$ cat config.mk
export PLATFORM = asap7
export DESIGN_NAME = bus_master_arb
export DESIGN_NICKNAME = d
export VERILOG_FILES = /design/src/rtl/bus_master_arb.sv
export SDC_FILE = /design/constraint.sdc
export NUM_CORES = 1
export LEC_CHECK = 0
export BUFFER_PORTS_ARGS = -buffer_cell BUFx4_ASAP7_75t_R
export CAP_MARGIN = 20
export CELL_PAD_IN_SITES_DETAIL_PLACEMENT = 1
export CELL_PAD_IN_SITES_GLOBAL_PLACEMENT = 1
export CORE_MARGIN = 1
export CORE_UTILIZATION = 29
export CORNER = TC
export DETAILED_ROUTE_END_ITERATION = 10
export PLACE_DENSITY = 0.89
export SLEW_MARGIN = 20
export SYNTH_ARGS = -nofsm -noshare
export SYNTH_HDL_FRONTEND = slang
export SYNTH_SLANG_ARGS = --single-unit
$ cat constraint.sdc
# times in ps, capacitances in fF
create_clock -name clk -period 330 [get_ports clk]
set_input_delay 33 -clock clk [delete_from_list [all_inputs] [get_ports clk]]
set_output_delay 33 -clock clk [all_outputs]
set_load 2 [all_outputs]
$ cat src/rtl/bus_master_arb.sv
// rtl/bus_master_arb.sv - round-robin four-master shared-bus arbiter with registered one-hot grant and combinational datapath mux
//
// Ports:
//   clk            system clock, rising edge
//   reset_         asynchronous active-low reset
//   mN_req_        master N bus request, active-low (N = 0..3)
//   mN_addr        master N address
//   mN_as_         master N address strobe, active-low
//   mN_rw          master N direction, 1 = read, 0 = write
//   mN_wr_data     master N write data
//   mN_grnt_       master N grant, active-low, registered one-hot
//   s_addr         shared address; s_addr[9:8] feeds the chip-select decoder
//   s_as_          shared address strobe, active-low
//   s_rw           shared direction
//   s_wr_data      shared write data
//   bus_idle       registered, high when no master owns the bus

`ifndef BUS_ADDR_WIDTH
`define BUS_ADDR_WIDTH 10
`endif

module bus_master_arb #(
    parameter int ADDR_W   = `BUS_ADDR_WIDTH,
    parameter int DATA_W   = 32,
    parameter int MAX_HOLD = 0
) (
    input  logic              clk,
    input  logic              reset_,
    input  logic              m0_req_,
    input  logic [ADDR_W-1:0] m0_addr,
    input  logic              m0_as_,
    input  logic              m0_rw,
    input  logic [DATA_W-1:0] m0_wr_data,
    input  logic              m1_req_,
    input  logic [ADDR_W-1:0] m1_addr,
    input  logic              m1_as_,
    input  logic              m1_rw,
    input  logic [DATA_W-1:0] m1_wr_data,
    input  logic              m2_req_,
    input  logic [ADDR_W-1:0] m2_addr,
    input  logic              m2_as_,
    input  logic              m2_rw,
    input  logic [DATA_W-1:0] m2_wr_data,
    input  logic              m3_req_,
    input  logic [ADDR_W-1:0] m3_addr,
    input  logic              m3_as_,
    input  logic              m3_rw,
    input  logic [DATA_W-1:0] m3_wr_data,
    output logic              m0_grnt_,
    output logic              m1_grnt_,
    output logic              m2_grnt_,
    output logic              m3_grnt_,
    output logic [ADDR_W-1:0] s_addr,
    output logic              s_as_,
    output logic              s_rw,
    output logic [DATA_W-1:0] s_wr_data,
    output logic              bus_idle
);

    typedef enum logic {
        ST_IDLE  = 1'b0,
        ST_GRANT = 1'b1
    } state_t;

    // Hold counter only needs to reach MAX_HOLD; it saturates at all-ones.
    localparam int                HOLD_W   = (MAX_HOLD < 1) ? 1 : $clog2(MAX_HOLD + 1);
    localparam logic [HOLD_W-1:0] HOLD_LIM = HOLD_W'(MAX_HOLD);

    state_t            r_st;
    logic [1:0]        r_owner;
    logic [1:0]        r_last;
    logic [HOLD_W-1:0] r_hold;
    logic [3:0]        r_grnt_n;
    logic              r_bus_idle;

    state_t            w_st_nxt;
    logic [1:0]        w_owner_nxt;
    logic [1:0]        w_last_nxt;
    logic [HOLD_W-1:0] w_hold_nxt;

    logic [3:0]        w_req;
    logic [3:0]        w_as_n;
    logic [ADDR_W-1:0] w_addr [4];
    logic [DATA_W-1:0] w_data [4];
    logic [3:0]        w_rw;
    logic [2:0]        w_idle_pick;
    logic [2:0]        w_next_pick;
    logic              w_preempt;

    assign w_req  = ~{m3_req_, m2_req_, m1_req_, m0_req_};
    assign w_as_n = {m3_as_, m2_as_, m1_as_, m0_as_};
    assign w_rw   = {m3_rw, m2_rw, m1_rw, m0_rw};
    assign w_addr[0] = m0_addr;
    assign w_addr[1] = m1_addr;
    assign w_addr[2] = m2_addr;
    assign w_addr[3] = m3_addr;
    assign w_data[0] = m0_wr_data;
    assign w_data[1] = m1_wr_data;
    assign w_data[2] = m2_wr_data;
    assign w_data[3] = m3_wr_data;

    // Scan base+1, base+2, base+3 and optionally base itself; first hit wins.
    // Returns {found, index}. Iterating from the far end lets the nearest
    // requester overwrite earlier hits.
    function automatic logic [2:0] rr_pick(input logic [3:0] req,
                                           input logic [1:0] base,
                                           input logic       incl_base);
        logic [1:0] cand;
        rr_pick = 3'b000;
        for (int i = 4; i >= 1; i--) begin
            cand = base + 2'(i);
            if (req[cand] && (i != 4 || incl_base)) begin
                rr_pick = {1'b1, cand};
            end
        end
    endfunction

    // From idle the previous owner is lowest priority; while granted the
    // current owner is excluded so the search yields a successor.
    assign w_idle_pick = rr_pick(w_req, r_last, 1'b1);
    assign w_next_pick = rr_pick(w_req, r_owner, 1'b0);

    // Never take the bus away while the owner's strobe is low.
    assign w_preempt = (MAX_HOLD != 0) && (r_hold >= HOLD_LIM) &&
                       w_next_pick[2] && w_as_n[r_owner];

    always_comb begin
        w_st_nxt    = r_st;
        w_owner_nxt = r_owner;
        w_last_nxt  = r_last;
        w_hold_nxt  = r_hold;
        case (r_st)
            ST_IDLE: begin
                if (w_idle_pick[2]) begin
                    w_st_nxt    = ST_GRANT;
                    w_owner_nxt = w_idle_pick[1:0];
                    w_hold_nxt  = '0;
                end
            end
            ST_GRANT: begin
                if (w_req[r_owner]) begin
                    if (w_preempt) begin
                        w_owner_nxt = w_next_pick[1:0];
                        w_last_nxt  = r_owner;
                        w_hold_nxt  = '0;
                    end else if (r_hold != '1) begin
                        w_hold_nxt = r_hold + HOLD_W'(1);
                    end
                end else if (w_next_pick[2]) begin
                    // Hand-over on release with no idle bubble.
                    w_owner_nxt = w_next_pick[1:0];
                    w_last_nxt  = r_owner;
                    w_hold_nxt  = '0;
                end else begin
                    w_st_nxt   = ST_IDLE;
                    w_last_nxt = r_owner;
                    w_hold_nxt = '0;
                end
            end
            default: w_st_nxt = ST_IDLE;
        endcase
    end

    always_ff @(posedge clk or negedge reset_) begin
        if (!reset_) begin
            r_st       <= ST_IDLE;
            r_owner    <= 2'd0;
            r_last     <= 2'd3;
            r_hold     <= '0;
            r_grnt_n   <= 4'hF;
            r_bus_idle <= 1'b1;
        end else begin
            r_st       <= w_st_nxt;
            r_owner    <= w_owner_nxt;
            r_last     <= w_last_nxt;
            r_hold     <= w_hold_nxt;
            r_grnt_n   <= (w_st_nxt == ST_GRANT) ? ~(4'b0001 << w_owner_nxt) : 4'hF;
            r_bus_idle <= (w_st_nxt == ST_IDLE);
        end
    end

    assign {m3_grnt_, m2_grnt_, m1_grnt_, m0_grnt_} = r_grnt_n;
    assign bus_idle = r_bus_idle;

    // Zero-latency datapath: selected by registered state only, so the
    // master's signals pass straight through while it owns the bus.
    always_comb begin
        s_addr    = '0;
        s_as_     = 1'b1;
        s_rw      = 1'b1;
        s_wr_data = '0;
        if (r_st == ST_GRANT) begin
            s_addr    = w_addr[r_owner];
            s_as_     = w_as_n[r_owner];
            s_rw      = w_rw[r_owner];
            s_wr_data = w_data[r_owner];
        end
    end

endmodule

$ cat asap7_excerpts/config.mk
# From asap7/config.mk (excerpt)
# The design's config.mk overrides what is set with ?=.
export DONT_USE_CELLS          = *x1p*_ASAP7* *xp*_ASAP7*
export DONT_USE_CELLS          += SDF* ICG*
export IO_PLACER_H             ?= M4
export IO_PLACER_V             ?= M5
export MIN_ROUTING_LAYER       ?= M2
export MIN_CLK_ROUTING_LAYER   ?= M4
export MAX_ROUTING_LAYER       ?= M7
$ cat asap7_excerpts/tech.lef
# From asap7/lef/asap7_tech_1x_201209.lef (excerpt)
LAYER M1
  TYPE ROUTING ;
  DIRECTION VERTICAL ;
  PITCH 0.036 ;
  WIDTH 0.018 ;
END M1
LAYER M2
  TYPE ROUTING ;
  DIRECTION HORIZONTAL ;
  WIDTH 0.018 ;
  PITCH 0.045 0.036 ;
END M2
LAYER M3
  TYPE ROUTING ;
  DIRECTION VERTICAL ;
  PITCH 0.036 ;
  WIDTH 0.018 ;
END M3
LAYER M4
  TYPE ROUTING ;
  DIRECTION HORIZONTAL ;
  PITCH 0.048 ;
  WIDTH 0.024 ;
END M4
LAYER M5
  TYPE ROUTING ;
  DIRECTION VERTICAL ;
  PITCH 0.048 ;
  WIDTH 0.024 ;
END M5
LAYER M6
  TYPE ROUTING ;
  DIRECTION HORIZONTAL ;
  PITCH 0.064 ;
  WIDTH 0.032 ;
END M6
LAYER M7
  TYPE ROUTING ;
  DIRECTION VERTICAL ;
  PITCH 0.064 ;
  WIDTH 0.032 ;
  TYPE ROUTING ;
  DIRECTION VERTICAL ;
END M7
# From asap7/lef/asap7sc7p5t_28_R_1x_220121a.lef (excerpt)
SITE asap7sc7p5t
  CLASS CORE ;
  SIZE 0.054 BY 0.270 ;
END asap7sc7p5t
$ cat asap7_excerpts/setRC.tcl
# From asap7/setRC.tcl (excerpt)
# Resistance in kohm and capacitance in fF, per um of wire. Final timing uses extracted values instead.
set_layer_rc -layer M2 -resistance 4.62311E-02 -capacitance 1.84542E-01
set_layer_rc -layer M3 -resistance 3.63251E-02 -capacitance 1.53955E-01
set_layer_rc -layer M4 -resistance 2.03083E-02 -capacitance 1.89434E-01
set_layer_rc -layer M5 -resistance 1.93005E-02 -capacitance 1.71593E-01
set_layer_rc -layer M6 -resistance 1.18619E-02 -capacitance 1.76146E-01
set_layer_rc -layer M7 -resistance 1.25311E-02 -capacitance 1.47030E-01
set_wire_rc -signal -resistance 3.23151E-02 -capacitance 1.73323E-01
set_wire_rc -clock -resistance 5.13971E-02 -capacitance 1.44549E-01
$ cat asap7_excerpts/cells.lib
/* An excerpt, not the whole library; the values are those that the flow read. It holds, for a
   selection of cell families, the type with the most instances after synthesis of run 1. It also
   covers part of the worst setup path after layout of run 1. Delay tables are given for some arcs
   of that path, cut to the rows and columns near its slews and loads. Where several tables fit an
   arc's edges, the slowest sets its delay; tables that set no delay on this path are left out. All
   files have the units and conditions of the first. Everything else is left out. */
/* asap7/lib/NLDM/asap7sc7p5t_AO_RVT_TT_nldm_211120.lib.gz */
library (asap7sc7p5t_AO_RVT_TT_nldm_211120) {
  delay_model : table_lookup;
  capacitive_load_unit (1,ff);
  leakage_power_unit : "1pW";
  time_unit : "1ps";
  voltage_unit : "1V";
  nom_temperature : 25;
  nom_voltage : 0.7;
  operating_conditions (PVT_0P7V_25C) {
    process : 1;
    temperature : 25;
    voltage : 0.7;
  }
  lu_table_template (delay_template_7x7_x1) {
    variable_1 : input_net_transition;
    variable_2 : total_output_net_capacitance;
  }
  cell (AO21x1_ASAP7_75t_R) {
    area : 0.08748;
    leakage_power () {
      value : 121.333;
    }
    pin (Y) {
      direction : output;
      function : "(A1 * A2) + (B)";
      max_capacitance : 46.08;
      timing () {
        related_pin : "B";
        timing_sense : positive_unate;
        timing_type : combinational;
        when : "(!A1 * A2)";
        cell_fall (delay_template_7x7_x1) {
          index_1 ("5, 10");
          index_2 ("0.72, 1.44, 2.88");
          values ( \
            "20.81, 23.8612, 29.1279", \
            "22.0584, 25.1099, 30.3734" \
          );
        }
      }
    }
    pin (A1) {
      direction : input;
      capacitance : 0.556025;
    }
    pin (A2) {
      direction : input;
      capacitance : 0.57002;
    }
    pin (B) {
      direction : input;
      capacitance : 0.570737;
    }
  }
}
/* asap7/lib/NLDM/asap7sc7p5t_INVBUF_RVT_TT_nldm_220122.lib.gz */
library (asap7sc7p5t_INVBUF_RVT_TT_nldm_211120) {
  lu_table_template (delay_template_7x7_x1) {
    variable_1 : input_net_transition;
    variable_2 : total_output_net_capacitance;
  }
  cell (BUFx12f_ASAP7_75t_R) {
    area : 0.26244;
    pin (Y) {
      direction : output;
      function : "A";
      max_capacitance : 368.64;
      timing () {
        related_pin : "A";
        timing_sense : positive_unate;
        timing_type : combinational;
        cell_fall (delay_template_7x7_x1) {
          index_1 ("5, 10, 20");
          index_2 ("5.76, 11.52, 23.04");
          values ( \
            "16.2531, 18.6136, 22.5512", \
            "18.1214, 20.4883, 24.4453", \
            "21.6225, 23.9807, 27.9103" \
          );
        }
      }
    }
    pin (A) {
      direction : input;
      capacitance : 2.34288;
    }
  }
  cell (BUFx4f_ASAP7_75t_R) {
    area : 0.11664;
    pin (Y) {
      direction : output;
      function : "A";
      max_capacitance : 184.32;
      timing () {
        related_pin : "A";
        timing_sense : positive_unate;
        timing_type : combinational;
        cell_fall (delay_template_7x7_x1) {
          index_1 ("10, 20, 40");
          index_2 ("2.88, 5.76, 11.52");
          values ( \
            "19.3682, 22.2991, 27.5197", \
            "22.941, 25.9408, 31.1485", \
            "29.1482, 32.2832, 37.5894" \
          );
        }
      }
    }
    pin (A) {
      direction : input;
      capacitance : 1.00419;
    }
  }
}
/* asap7/lib/NLDM/asap7sc7p5t_OA_RVT_TT_nldm_211120.lib.gz */
library (asap7sc7p5t_OA_RVT_TT_nldm_211120) {
  lu_table_template (delay_template_7x7_x1) {
    variable_1 : input_net_transition;
    variable_2 : total_output_net_capacitance;
  }
  cell (OA211x2_ASAP7_75t_R) {
    area : 0.11664;
    leakage_power () {
      value : 158.446;
    }
    pin (Y) {
      direction : output;
      function : "(A1 * B * C) + (A2 * B * C)";
      max_capacitance : 92.16;
      timing () {
        related_pin : "A2";
        timing_sense : positive_unate;
        timing_type : combinational;
        cell_fall (delay_template_7x7_x1) {
          index_1 ("10, 20");
          index_2 ("1.44, 2.88, 5.76");
          values ( \
            "32.887, 36.8456, 43.1907", \
            "35.7935, 39.7477, 46.1009" \
          );
        }
      }
    }
    pin (A1) {
      direction : input;
      capacitance : 0.488092;
    }
    pin (A2) {
      direction : input;
      capacitance : 0.516908;
    }
    pin (B) {
      direction : input;
      capacitance : 0.393812;
    }
    pin (C) {
      direction : input;
      capacitance : 0.404454;
    }
  }
}
/* asap7/lib/NLDM/asap7sc7p5t_SEQ_RVT_TT_nldm_220123.lib */
library (asap7sc7p5t_SEQ_RVT_TT_nldm_220123) {
  lu_table_template (delay_template_7x7) {
    variable_1 : input_net_transition;
    variable_2 : total_output_net_capacitance;
  }
  cell (DFFASRHQNx1_ASAP7_75t_R) {
    area : 0.37908;
    pin (QN) {
      direction : output;
      function : "IQN";
      max_capacitance : 46.08;
      timing () {
        related_pin : "CLK";
        timing_sense : non_unate;
        timing_type : rising_edge;
        cell_fall (delay_template_7x7) {
          index_1 ("10, 20");
          index_2 ("1.44, 2.88");
          values ( \
            "59.8579, 68.9454", \
            "63.2169, 72.3062" \
          );
        }
      }
    }
    pin (CLK) {
      direction : input;
      capacitance : 0.462899;
    }
    pin (D) {
      direction : input;
      capacitance : 0.561679;
    }
    pin (RESETN) {
      direction : input;
      capacitance : 0.73979;
    }
    pin (SETN) {
      direction : input;
      capacitance : 1.07945;
    }
    ff (IQN,IQNN) {
      clear : "!SETN";
      clocked_on : "CLK";
      next_state : "!D";
      preset : "!RESETN";
    }
  }
}
/* asap7/lib/NLDM/asap7sc7p5t_SIMPLE_RVT_TT_nldm_211120.lib.gz */
library (asap7sc7p5t_SIMPLE_RVT_TT_nldm_211120) {
  lu_table_template (delay_template_7x7_x1) {
    variable_1 : input_net_transition;
    variable_2 : total_output_net_capacitance;
  }
  cell (AND2x2_ASAP7_75t_R) {
    area : 0.08748;
    leakage_power () {
      value : 149.786;
    }
    pin (Y) {
      direction : output;
      function : "(A * B)";
      max_capacitance : 92.16;
      timing () {
        related_pin : "A";
        timing_sense : positive_unate;
        timing_type : combinational;
        cell_fall (delay_template_7x7_x1) {
          index_1 ("10, 20");
          index_2 ("1.44, 2.88, 5.76");
          values ( \
            "21.725, 24.9537, 30.1952", \
            "25.4196, 28.5315, 33.8085" \
          );
        }
      }
    }
    pin (A) {
      direction : input;
      capacitance : 0.483326;
    }
    pin (B) {
      direction : input;
      capacitance : 0.526322;
    }
  }
  cell (OR2x2_ASAP7_75t_R) {
    area : 0.08748;
    leakage_power () {
      value : 150.186;
    }
    pin (Y) {
      direction : output;
      function : "(A) + (B)";
      max_capacitance : 92.16;
    }
    pin (A) {
      direction : input;
      capacitance : 0.506717;
    }
    pin (B) {
      direction : input;
      capacitance : 0.520764;
    }
  }
}
### After elaboration in Yosys (flattened, before gate mapping)

Index checks and enable logic that the tools add are counted.

| storage, ports and cells | value |
|---|---|
| input bits | 182 |
| register bits after elaboration | 10 |
| output and inout bits | 49 |
| word-level logic and storage cells | 75 |

| operators by class | value |
|---|---|
| magnitude comparators | 9 |
| bitwise logic cells | 6 |
| $add $sub $neg | 6 |
| multiplexer cells | 47 |
| reductions and logical operators | 1 |
| shift operators | 1 |

Operator list:

| operator | number |
|---|---|
| two-way mux 32 bit | 3 |
| binary-select mux 32 bit (select 2 bit) | 1 |
| two-way mux 10 bit | 3 |
| < comparator 2 x 3 -> 1 bit (second input constant) | 8 |
| two-way mux 3 bit | 7 |
| binary-select mux 1 bit (select 2 bit) | 10 |
| binary-select mux 10 bit (select 2 bit) | 1 |
| two-way mux 1 bit | 15 |
| adder 2 bit (second input constant) | 4 |
| two-way mux 2 bit | 4 |
| inverter 4 bit | 2 |
| adder 2 x 1 -> 2 bit (second input constant) | 2 |
| two-way mux 4 bit | 1 |
| one-hot mux 2 bit (2 select lines) | 1 |
| left shift 1 x 2 -> 4 bit (first input constant) | 1 |
| >= comparator 3 bit (second input constant) | 1 |
| inverter 1 bit | 3 |
| inverter 2 -> 3 bit | 1 |
| one-hot mux 1 bit (2 select lines) | 1 |
| AND reduction 2 bit | 1 |

### Logic depth before layout (Yosys ltp)

Gate-level depths: netlist of run 1.

| logic depth | value |
|---|---|
| depth in word-level cells | 12 |
| mapped depth | 7 |
| depth with buffers taken out | 5 |

### Worst setup path after synthesis of run 1

No wires, ideal clock.

| timing path | value |
|---|---|
| path kind | reg-to-output |
| start point | register r_owner[1] |
| end point | output s_addr[0] |
| cell stages (with the launch flop) | 7 |
| required time | 297.0 ps |
| buffers on the path | 3 |
| path slack | 56.8 ps |
| data arrival time | 240.2 ps |
| cells stage by stage | DFFASRHQNx1 BUFx3 BUFx2 BUFx2 AND2x2 AO21x1 OA211x2 |

| on the way | value |
|---|---|
| cells in the longest elaborated chain, start to end | 5 |

Ends and longest elaborated chain:

| what | RTL line | RTL |
|---|---|---|
| from (decl) | 70 | `logic [1:0] r_owner;` |
| from (signal assigned) | 174 | `r_owner <= w_owner_nxt;` |
| inverter 2 -> 3 bit (not written as such) | 193 | `s_addr = w_addr[r_owner];` |
| binary-select mux 10 bit (select 2 bit) | 193 |  |
| two-way mux 10 bit (not written as such) (2 in a row) | 193 |  |
| two-way mux 10 bit | 192 | `if (r_st == ST_GRANT) begin` |
| to (decl) | 53 | `output logic [ADDR_W-1:0] s_addr,` |

Every way passes these cells. The select of a mux whose other input is x is not followed.

### Final worst setup path of run 1

| timing path | value |
|---|---|
| start point | register r_owner[1] |
| end point | output s_wr_data[29] |

| on the way | value |
|---|---|
| cells in the longest elaborated chain, start to end | 5 |

Ends and longest elaborated chain:

| what | RTL line | RTL |
|---|---|---|
| inverter 2 -> 3 bit (not written as such) | 196 | `s_wr_data = w_data[r_owner];` |
| binary-select mux 32 bit (select 2 bit) | 196 |  |
| two-way mux 32 bit (not written as such) (2 in a row) | 196 |  |
| two-way mux 32 bit | 192 |  |
| to (decl) | 56 | `output logic [DATA_W-1:0] s_wr_data,` |

Every way passes these cells. The select of a mux whose other input is x is not followed.

### Use of the excerpt's cells after synthesis of run 1

Cells by type:

| cell | number | area of all instances (um^2) |
|---|---|---|
| AO21x1 | 89 | 7.786 |
| AND2x2 | 86 | 7.523 |
| OA211x2 | 49 | 5.715 |
| OR2x2 | 42 | 3.674 |
| DFFASRHQNx1 | 10 | 3.791 |
| BUFx4f | 1 | 0.117 |
| other types (23) | 101 | 8.719 |
| all cells | 378 | 37.325 |

### Cell delays on the worst setup path of the routed design of run 1

Loads are pin plus wire capacitance. Wire resistance can move a delay away from a plain table lookup.

| launch | value |
|---|---|
| path kind | reg-to-output |
| launch clock arrival | 47.0 ps |

Arc by arc:

| cell | timing arc | edges | wire delay to the input (ps) | slew at the input (ps) | load (fF) | arc delay (ps) | arrival at the output (ps) |
|---|---|---|---|---|---|---|---|
| DFFASRHQNx1 | CLK to QN | rise to fall | 0.0 | 14.7 | 2.15 | 65.8 | 112.8 |
| BUFx6f | A to Y | fall to fall | 0.2 | 33.6 | 18.18 | 34.6 | 147.6 |
| BUFx4f | A to Y | fall to fall | 0.7 | 27.8 | 2.83 | 25.2 | 173.5 |
| BUFx12f | A to Y | fall to fall | 0.4 | 10.2 | 13.51 | 20.7 | 194.7 |
| AND2x2 | A to Y | fall to fall | 1.2 | 14.6 | 0.75 | 21.9 | 217.8 |
| AO21x1 | B to Y | fall to fall | 0.1 | 7.7 | 0.90 | 22.2 | 240.0 |
| OA211x2 | A2 to Y | fall to fall | 0.1 | 11.1 | 0.76 | 31.3 | 271.5 |
| BUFx4 | A to Y | fall to fall | 0.1 | 13.0 | 2.46 | 28.4 | 299.9 |

| at the end point | value |
|---|---|
| data arrival time | 300.3 ps |
| required time | 297.0 ps |
| path slack | -3.3 ps |

==> flow_metrics.py, run 1 <==
metrics = {
    "clocking": {
        "numClockSinks": 10,
        "cts_tree": "built",
        "clkTransAtPathRegs_ps": 15,
        "clockRootBuffer": "BUFx4",
        "htreeDepth": 1,
        "clock_latency_ps": 47,
        "clockBufferDepth": 2,
        "cts_buffers": 3,
    },
    "floorplan": {
        "start_util_pct": 29.9,
        "dieArea_sq_um": 178,
        "io_pins": 231,
        "die_width_um": 13.3,
        "rows": 41,
        "coreArea_sq_um": 125,
        "chipHeight_um": 13.3,
    },
    "sta": {
        "tightestPinTransition_ps": 81.8,
        "fmax_mhz": 3000,
        "final-max-slew-violation-count": 0,
        "rsz0062_at_grt": "yes",
        "skew_ps": 1.43,
        "layout_min_cycle_time_ps": 333,
        "period_share_pct": 101,
        "setup-violations-final": 16,
        "finalWorstSetupSlack_ps": -3.26,
        "holdWs_ps": 1.89,
        "slew_headroom_pct": 74.4,
        "hold_viol": 0,
    },
    "final_layout": {
        "final_common_cell": "BUFx4",
        "drive_gt1_share_pct": 74.1,
        "final_cell_mix": "214 x BUFx4, 89 x AO21x1, 57 x AND2x2",
        "diodes": 0,
        "syn2layout_area_growth_pct": 82.2,
        "fillers": 964,
        "nets": 793,
    },
    "min_path": {
        "hold_path_class": "in -> async",
    },
    "yosys": {
        "seq_area_frac_synth_pct": 10.2,
        "synthFlopType": "DFFASRHQNx1",
        "yosys.area_share.simple_pct": 35.9,
        "synth_xor_area_share_pct": 0,
        "yosys.area_share.adder_pct": 0,
        "synth_cell_types": 29,
        "synth_comb_area_leader": "compound AO/OA/AOI/OAI gates",
        "synth_compound_area_share_pct": 43.7,
        "synth_area_sq_um": 37.3,
        "yosys-top-cells-area": "AO21x1 21%, AND2x2 20%, OA211x2 15%",
        "yosys.area.top_type_share_pct": 20.9,
        "synth_cells": 378,
        "synth_warnings": 1,
        "yosys_register_bits": 10,
        "synth_top_area_cell": "AO21x1",
        "synthArstFlopShare_pct": 100,
        "avgSynthCellArea_sq_um": 0.0987,
    },
    "critical_path": {
        "worstSetupPathType": "reg -> out",
        "critPathCapture": "s_wr_data[29]",
        "cpPeakStageDelay_ps": 66,
        "arrival_ps": 300,
        "reg2reg_setup_slack_ps": 4,
        "cp-end-kind": "output port",
        "cp.depth": 7,
        "crit_family": "buffers and inverters",
        "r2r_end": "r_grnt_n[1]$_DFF_PN1_",
        "rr_startpoint": "r_owner[1]$_DFF_PN0_",
        "crit_path_start_kind": "flop",
        "crit_chain": "BUFx6f > BUFx4f > BUFx12f > AND2x2 > AO21x1 > OA211x2 > BUFx4",
        "cp_max_fo": 21,
        "reg2regPathDepth": 8,
        "cpMaxStageDelayCell": "DFFASRHQNx1",
        "cp.required_ps": 297,
        "critPathLaunch": "r_owner[1]$_DFF_PN0_",
        "path_buf_inv": 4,
    },
    "drt": {
        "dr_wl_m4_um": 141,
        "drc": 0,
        "drtAntennaViolNets": 0,
        "drt-m2-wl_um": 548,
        "drt-pass1-iter-count": 3,
        "maxUsedRoutingLayer": "M5",
        "drtIter0Drc": 102,
        "wl_per_cell_um": 2.34,
        "vias": 4588,
        "drt-total-wl_um": 1620,
        "m3_length_um": 739,
        "avgViaCountPerCell": 6.63,
    },
    "placement": {
        "post-dp-hpwl_um": 1240,
        "io_buffers": 230,
        "gp_congestion": 0.558,
    },
    "grt": {
        "grt_max_degree": 43,
        "grt_usage_pct": 9.92,
        "grt_pass1_wl_um": 2280,
        "grt_pass1_vias": 4655,
        "grt_overflow": 0,
    },
    "pwr": {
        "power_density_nw_per_um2": 15500,
        "p_total_mw": 1.06,
        "peakVddDrop_mv": 7.30,
        "p_leak_nw": 66.4,
    },
    "run": {
        "cap_viol_max_count": 0,
    },
    "status": {
        "failed_checks": "setup timing",
        "outcome": "finished, violations left",
    },
}
-- cells by family (layout without fill, tap and decap cells) --
| family | count (synthesis) | count (layout) |
|---|---|---|
| AO/OA/AOI/OAI | 158 | 158 |
| flip-flops | 10 | 10 |
| other | 1 | 10 |
| buffers and inverters | 57 | 280 |
| AND/OR/NAND/NOR | 152 | 152 |
-- worst min path at each step --
stage,from,to,depth (start not counted),slack [ps]
finish,reset_,r_owner[0]$_DFF_PN0_,2,2
global route,reset_,r_owner[0]$_DFF_PN0_,2,1
CTS,reset_,r_owner[0]$_DFF_PN0_,2,2
detailed placement,reset_,r_owner[0]$_DFF_PN0_,1,38
global placement,reset_,r_owner[0]$_DFF_PN0_,1,37
floorplan,reset_,bus_idle$_DFF_PN1_,0,6
-- cell usage after synthesis, types with 2 or more instances --
library cell / number
OA211x2: 49
OR3x1: 9
OR2x2: 42
INVx1: 18
OAI21x1: 4
BUFx3: 3
OA21x2: 7
NAND2x1: 6
AND4x1: 3
AO21x1: 89
BUFx2: 33
NOR2x1: 3
DFFASRHQNx1: 10
AND2x2: 86
AND3x1: 2
-- power breakdown --
part	switching, mW	internal [mW]	total (mW)
registers	0.0111	0.0545	0.0655
clock network	0.0119	0.0263	0.0383
logic	0.364	0.589	0.953
total	0.387	0.670	1.06
-- per-stage QoR --
stage	util [%]	worst slack, ps	instances	TNS, ps	cell area, sq um
finish	54.4	-3.26	692	-28.9	68.0
global route	54.4	-11.0	692	-250	68.0
CTS	50.6	-1.85	682	-17.4	63.2
detailed placement	49.5	27.5	672	0	61.9
global placement	49.5	30.6	672	0	61.9
floorplan	-	56.8	387	0	37.7
-- routing by layer --
metal	vias to the layer above	global-route usage (%)
M1	1769	-
M2	2323	19.7
M3	338	19.1
M4	158	3.09
M5	0	7.14
M6	0	0
M7	-	0
-- registers in the layout (all words and copies together), names as in the netlist --
register  count
r_grnt_n      4
r_last        2
r_st          1
r_owner       2
bus_idle      1
-- area by class of cell --
type / instances / area, sq um / share of cell area, %
Multi-Input combinational cell: 310 / 31.4 / 46.2
Timing Repair Buffer: 257 / 28.5 / 42.0
Sequential cell: 10 / 3.79 / 5.57
Tap cell: 82 / 2.39 / 3.52
Inverter: 19 / 0.962 / 1.41
Clock buffer: 4 / 0.481 / 0.707
Tie cell: 10 / 0.437 / 0.643
-- what timing repair did --
action,CTS,global route
endpoints found under the setup margin,42,42
setup buffers,3,4
gates cloned,2,7
hold buffers,1,0
resized for setup,12,99
hold endpoints to repair,10,0
pin swaps,0,19
-- worst register-to-register path, stage by stage (launching register included) --
cell and delay [ps]:
DFFASRHQNx1 66, BUFx6f 35, BUFx6f 27, BUFx4 38, OR3x1 34, AND3x1 19, OA221x2 40, OR3x1 33
OR3x1 31
(Power assumes the default switching activity.)
==> inputs of run 2 (changes only) <==
- CORE_ASPECT_RATIO: default -> 2
- SETUP_SLACK_MARGIN: default -> 50.0
==> run 2 against run 1 <==
The flow still finishes with violations (setup timing). Register-to-register slack better by 30 ps. Total power is 11% higher. Combinational power is 12% higher. Sequential share of layout area is 0.31 points lower. Final area is 6.0% higher. Critical path type unchanged. Largest cell class is now non-clock buffers. Largest power group unchanged.
==> flow_metrics.py, run 2 (same netlist as run 1, synthesis figures left out) <==
metrics = {
    "grt": {
        "grt_pass1_wl_um": 2480,
        "grt_usage_pct": 10.9,
        "grt_overflow": 0,
        "grt_max_degree": 32,
        "grt_pass1_vias": 4795,
    },
    "drt": {
        "drc": 0,
        "m3_length_um": 936,
        "drt-total-wl_um": 1810,
        "avgViaCountPerCell": 6.48,
        "drtAntennaViolNets": 0,
        "drt-m2-wl_um": 496,
        "vias": 4795,
        "wl_per_cell_um": 2.45,
        "dr_wl_m4_um": 162,
        "drt-pass1-iter-count": 4,
        "drtIter0Drc": 75,
    },
    "pwr": {
        "p_sw_share_pct": 36.2,
        "pwr-share-seq_pct": 5.5,
        "combPwrFrac_pct": 91.1,
        "switchingPower_uw": 424,
        "p_total_mw": 1.17,
        "p_int_uw": 746,
        "peakVddDrop_mv": 3.22,
        "p_leak_nw": 71.2,
        "power_density_nw_per_um2": 16200,
        "clkPwrFrac_pct": 3.4,
    },
    "final_layout": {
        "drive_gt1_share_pct": 75.6,
        "final_common_cell": "BUFx4",
        "utilization_pct": 56.6,
        "largest_register_ffs": 4,
        "diodes": 0,
        "regMostFlops": "r_grnt_n",
        "nets": 805,
        "fillers": 1005,
        "final_cell_mix": "189 x BUFx4, 89 x AO21x1, 62 x AND2x2",
        "fin_area_sq_um": 72.1,
        "final_cells": 740,
        "syn2layout_area_growth_pct": 93.1,
        "top_regs": "r_grnt_n: 4 flops, r_last: 2 flops, r_owner: 2 flops",
    },
    "critical_path": {
        "cp.required_ps": 297,
        "cp-end-kind": "output port",
        "worstSetupPathType": "reg -> out",
        "arrival_ps": 297,
        "crit_path_start_kind": "flop",
        "cp_max_fo": 8,
    },
    "sta": {
        "rsz0062_at_grt": "yes",
        "fmax_mhz": 3030,
        "slew_headroom_pct": 77.8,
        "setup-violations-final": 3,
        "tightestPinTransition_ps": 70.9,
        "layout_min_cycle_time_ps": 330,
        "final-max-slew-violation-count": 0,
        "period_share_pct": 100,
        "hold_viol": 0,
        "fin_tns_setup_ps": -0.786,
        "holdWs_ps": 2.01,
        "finalWorstSetupSlack_ps": -0.441,
        "skew_ps": 1.63,
    },
    "clocking": {
        "numClockSinks": 10,
        "clockRootBuffer": "BUFx4",
        "clkTransAtPathRegs_ps": 15,
        "clock_latency_ps": 48,
        "cts_buffers": 3,
        "cts_tree": "built",
        "clockBufferDepth": 2,
        "htreeDepth": 1,
    },
    "placement": {
        "dp_slack_ps": 22.4,
        "io_buffers": 230,
        "post-dp-hpwl_um": 1330,
        "postPlaceCellArea_sq_um": 63.1,
        "gp_congestion": 0.577,
        "place_inst": 709,
    },
    "min_path": {
        "hold_path_class": "in -> async",
    },
    "floorplan": {
        "rows": 59,
        "die_width_um": 10.0,
        "start_util_pct": 29.3,
        "io_pins": 231,
        "chipHeight_um": 18.0,
        "dieArea_sq_um": 181,
        "coreArea_sq_um": 127,
    },
    "status": {
        "failed_checks": "setup timing",
        "outcome": "finished, violations left",
    },
    "run": {
        "cap_viol_max_count": 0,
    },
}
[run 2: changes by cell type in the layout (fill, tap and decap cells not counted), moves of 3 or more]
cell and change:
AND2x2 +5, AND2x4 -5, BUFx4f -3, BUFx6f +27
BUFx12f +3, BUFx4 -25, NAND2x2 +5, NAND2x1 -5
BUFx3 +8
[run 2: power groups by stage]
stage / clock (mW) / combinational, mW / sequential [mW]
2_1_floorplan: 0 / 0.561 / 0.0636
3_3_place_gp: 0 / 0.823 / 0.0659
3_5_place_dp: 0 / 0.834 / 0.0668
4_1_cts: 0.0394 / 0.904 / 0.0644
5_1_grt: 0.0407 / 1.10 / 0.0654
6_report: 0.0393 / 1.07 / 0.0647
[run 2: worst max-delay path, cell delays in order (launching register included)]
cell	delay, ps
DFFASRHQNx1	65
BUFx6f	34
BUFx12f	24
AND2x4	18
AO21x1	24
OR2x2	24
OA211x2	38
BUFx6f	19
[run 2: area by class of cell]
| type | instances | area (sq um) | area share, % |
|---|---|---|---|
| flip-flops and latches | 10 | 3.79 | 5.26 |
| tie cells | 10 | 0.437 | 0.607 |
| well taps | 118 | 3.44 | 4.77 |
| inverters | 19 | 0.889 | 1.23 |
| repair buffers | 269 | 31.6 | 43.8 |
| clock buffers | 4 | 0.481 | 0.668 |
| multi-input cells | 310 | 31.5 | 43.7 |
[run 2: final timing paths]
| path | from | end | slack (ps) | cells past startpoint |
|---|---|---|---|---|
| max | r_owner[1]$_DFF_PN0_ | s_wr_data[24] | -0.4 | 7 |
| min | reset_ | r_owner[0]$_DFF_PN0_ | 2 | 2 |
| max reg2reg | r_owner[1]$_DFF_PN0_ | r_grnt_n[1]$_DFF_PN1_ | 34 | 8 |
| min reg2reg | r_last[0]$_DFFE_PN1P_ | r_last[0]$_DFFE_PN1P_ | 105 | 2 |
| max in group asynchronous | reset_ | r_last[1]$_DFFE_PN1P_ | 300 | 2 |
| min in group clk | m3_req_ | bus_idle$_DFF_PN1_ | 27 | 2 |
[run 2: metal layers]
| layer | track usage [%] | up-vias | share of wire [%] |
|---|---|---|---|
| M5 | 8.06 | 0 | 12 |
| M1 | - | 1793 | - |
| M2 | 18.8 | 2453 | 27 |
| M4 | 2.59 | 162 | 8.9 |
| M6 | 0 | 0 | 0 |
| M3 | 23.4 | 387 | 52 |
| M7 | 0 | - | 0 |
[run 2: what timing repair did]
item / in CTS / in global routing
hold endpoints to repair: 10 / 0
setup endpoints to repair: 47 / 47
hold buffers: 1 / 0
setup buffers: 10 / 4
pin swaps: 0 / 62
cloned: 4 / 8
gates resized for setup: 23 / 142
==> inputs of run 3 (changes only) <==
- MAX_ROUTING_LAYER: default -> M5
==> run 3 against run 2 <==
The run now ends clean. Worst hold slack worse by 0.20 ps. Final area down 6.4%. Flip-flop and latch count unchanged. First-iteration DRC count up 20%. Sequential share of layout area up 0.36 points. Clock skew about the same. Final cell count down 1.2%. Via count down 4.8%. Sequential power down 3%. Critical endpoint unchanged. Largest cell class is now multi-input gates. Largest power group unchanged. Highest routed layer unchanged.
==> flow_metrics.py, run 3 (same netlist as run 1, synthesis figures left out) <==
metrics = {
    "status": {
        "outcome": "finished, final reports clean",
    },
    "final_layout": {
        "diodes": 0,
        "top_regs": "r_grnt_n: 4 flops, r_last: 2 flops, r_owner: 2 flops",
        "largest_register_ffs": 4,
        "final_cell_mix": "230 x BUFx4, 89 x AO21x1, 78 x AND2x2",
        "final_common_cell": "BUFx4",
        "syn2layout_area_growth_pct": 80.7,
        "final_cells": 731,
        "utilization_pct": 53.0,
        "fillers": 1035,
        "nets": 796,
        "drive_gt1_share_pct": 74.6,
        "regMostFlops": "r_grnt_n",
    },
    "sta": {
        "period_share_pct": 99.5,
        "hold_viol": 0,
        "fmax_mhz": 3050,
        "layout_min_cycle_time_ps": 328,
        "final-max-slew-violation-count": 0,
        "slew_headroom_pct": 78.1,
        "skew_ps": 1.61,
        "rsz0062_at_grt": "yes",
        "setup-violations-final": 0,
        "finalWorstSetupSlack_ps": 1.71,
        "tightestPinTransition_ps": 70.1,
    },
    "placement": {
        "post-dp-hpwl_um": 1350,
        "place_inst": 710,
        "dp_slack_ps": 27.9,
        "io_buffers": 230,
        "gp_congestion": 0.619,
    },
    "critical_path": {
        "cp-end-kind": "output port",
        "crit_family": "buffers and inverters",
        "cp_max_fo": 10,
        "worstSetupPathType": "reg -> out",
        "arrival_ps": 295,
        "cpMaxStageDelayCell": "DFFASRHQNx1",
        "cp_common_cell": "BUFx6f",
        "crit_chain": "BUFx6f > BUFx6f > AND2x2 > AO21x1 > OR2x2 > OA211x2 > BUFx4",
        "crit_path_start_kind": "flop",
        "cp.required_ps": 297,
        "cpPeakStageDelay_ps": 60,
        "path_buf_inv": 3,
    },
    "drt": {
        "m3_length_um": 851,
        "wl_per_cell_um": 2.34,
        "dr_wl_m4_um": 122,
        "vias": 4566,
        "drt-m2-wl_um": 515,
        "avgViaCountPerCell": 6.25,
        "drc": 0,
        "drt-total-wl_um": 1710,
        "drtIter0Drc": 90,
        "drt-pass1-iter-count": 3,
        "drtAntennaViolNets": 0,
    },
    "run": {
        "cap_viol_max_count": 0,
    },
    "clocking": {
        "cts_buffers": 3,
        "htreeDepth": 1,
        "clockBufferDepth": 2,
        "clockRootBuffer": "BUFx4",
        "clock_latency_ps": 47,
        "clkTransAtPathRegs_ps": 15,
        "cts_tree": "built",
        "numClockSinks": 10,
    },
    "floorplan": {
        "chipHeight_um": 18.0,
        "dieArea_sq_um": 181,
        "start_util_pct": 29.3,
        "die_width_um": 10.0,
        "io_pins": 231,
        "rows": 59,
        "coreArea_sq_um": 127,
    },
    "pwr": {
        "peakVddDrop_mv": 3.09,
        "p_leak_nw": 63.6,
        "power_density_nw_per_um2": 15300,
    },
    "min_path": {
        "hold_path_class": "in -> async",
    },
    "grt": {
        "grt_pass1_wl_um": 2560,
        "grt_max_degree": 32,
        "grt_pass1_vias": 4723,
        "grt_overflow": 0,
        "grt_usage_pct": 14.7,
    },
}
run 3: changes by cell type in the layout (fill, tap and decap cells not counted):
| cell | change |
|---|---|
| AND2x2 | +16 |
| AND2x4 | -16 |
| BUFx6f | -43 |
| BUFx4 | +41 |
| NAND2x1 | +4 |
| BUFx4f | -2 |
| BUFx3 | -2 |
| NAND2x2 | -4 |
| INVx4 | +1 |
| INVx2 | -1 |
| BUFx12f | -4 |
| BUFx2 | +1 |
run 3: through the flow:
stage | power, mW | hold WS, ps | area (sq um) | setup TNS [ps]
detailed placement | 0.903 | 38.0 | 63.1 | 0
CTS | 1.03 | 1.99 | 67.1 | 0
global route | 1.07 | 1.49 | 67.5 | -98.3
global placement | 0.891 | 37.8 | 63.1 | 0
finish | 1.04 | 1.81 | 67.5 | 0
floorplan | 0.624 | 6.33 | 37.7 | 0
run 3: layout make-up:
class	count	area, sq um	share of cell area [%]
inverters	19	0.919	1.36
multi-input cells	310	30.3	44.9
tie cells	10	0.437	0.648
flip-flops and latches	10	3.79	5.62
clock buffers	4	0.481	0.713
well taps	118	3.44	5.10
repair buffers	260	28.1	41.6
run 3: final timing paths:
path                                            start                    end  slack, ps  cells after the start
worst max-delay path             r_owner[1]$_DFF_PN0_          s_wr_data[24]          2                      7
worst min-delay path                           reset_   r_owner[0]$_DFF_PN0_          2                      2
worst max register to register   r_owner[1]$_DFF_PN0_  r_grnt_n[1]$_DFF_PN1_         32                      8
worst min register to register  r_last[1]$_DFFE_PN1P_  r_last[1]$_DFFE_PN1P_        100                      2
max in group asynchronous                      reset_  r_grnt_n[3]$_DFF_PN1_        300                      2
min in group clk                              m3_req_     bus_idle$_DFF_PN1_         26                      2
run 3: what timing repair did:
action,CTS,global route
gates cloned,5,0
setup buffers,11,0
hold buffers,1,0
pin swaps,7,4
endpoints found under the setup margin,47,51
hold endpoints to repair,10,0
resized for setup,36,11
run 3: power breakdown:
part	switching (mW)	total [mW]	internal, mW
Combinational	0.361	0.933	0.573
Sequential	0.00829	0.0627	0.0545
Clock	0.0126	0.0390	0.0263
Total	0.382	1.04	0.653
run 3: routing by layer:
layer  part of all wire (%)  global-route usage, %  up-vias
M1                        -                      -     1775
M2                       30                   20.3     2323
M3                       50                   24.1      305
M4                      7.1                   2.16      163
M5                       13                   8.33        0
M6                        0                      -        0
M7                        0                      -        -
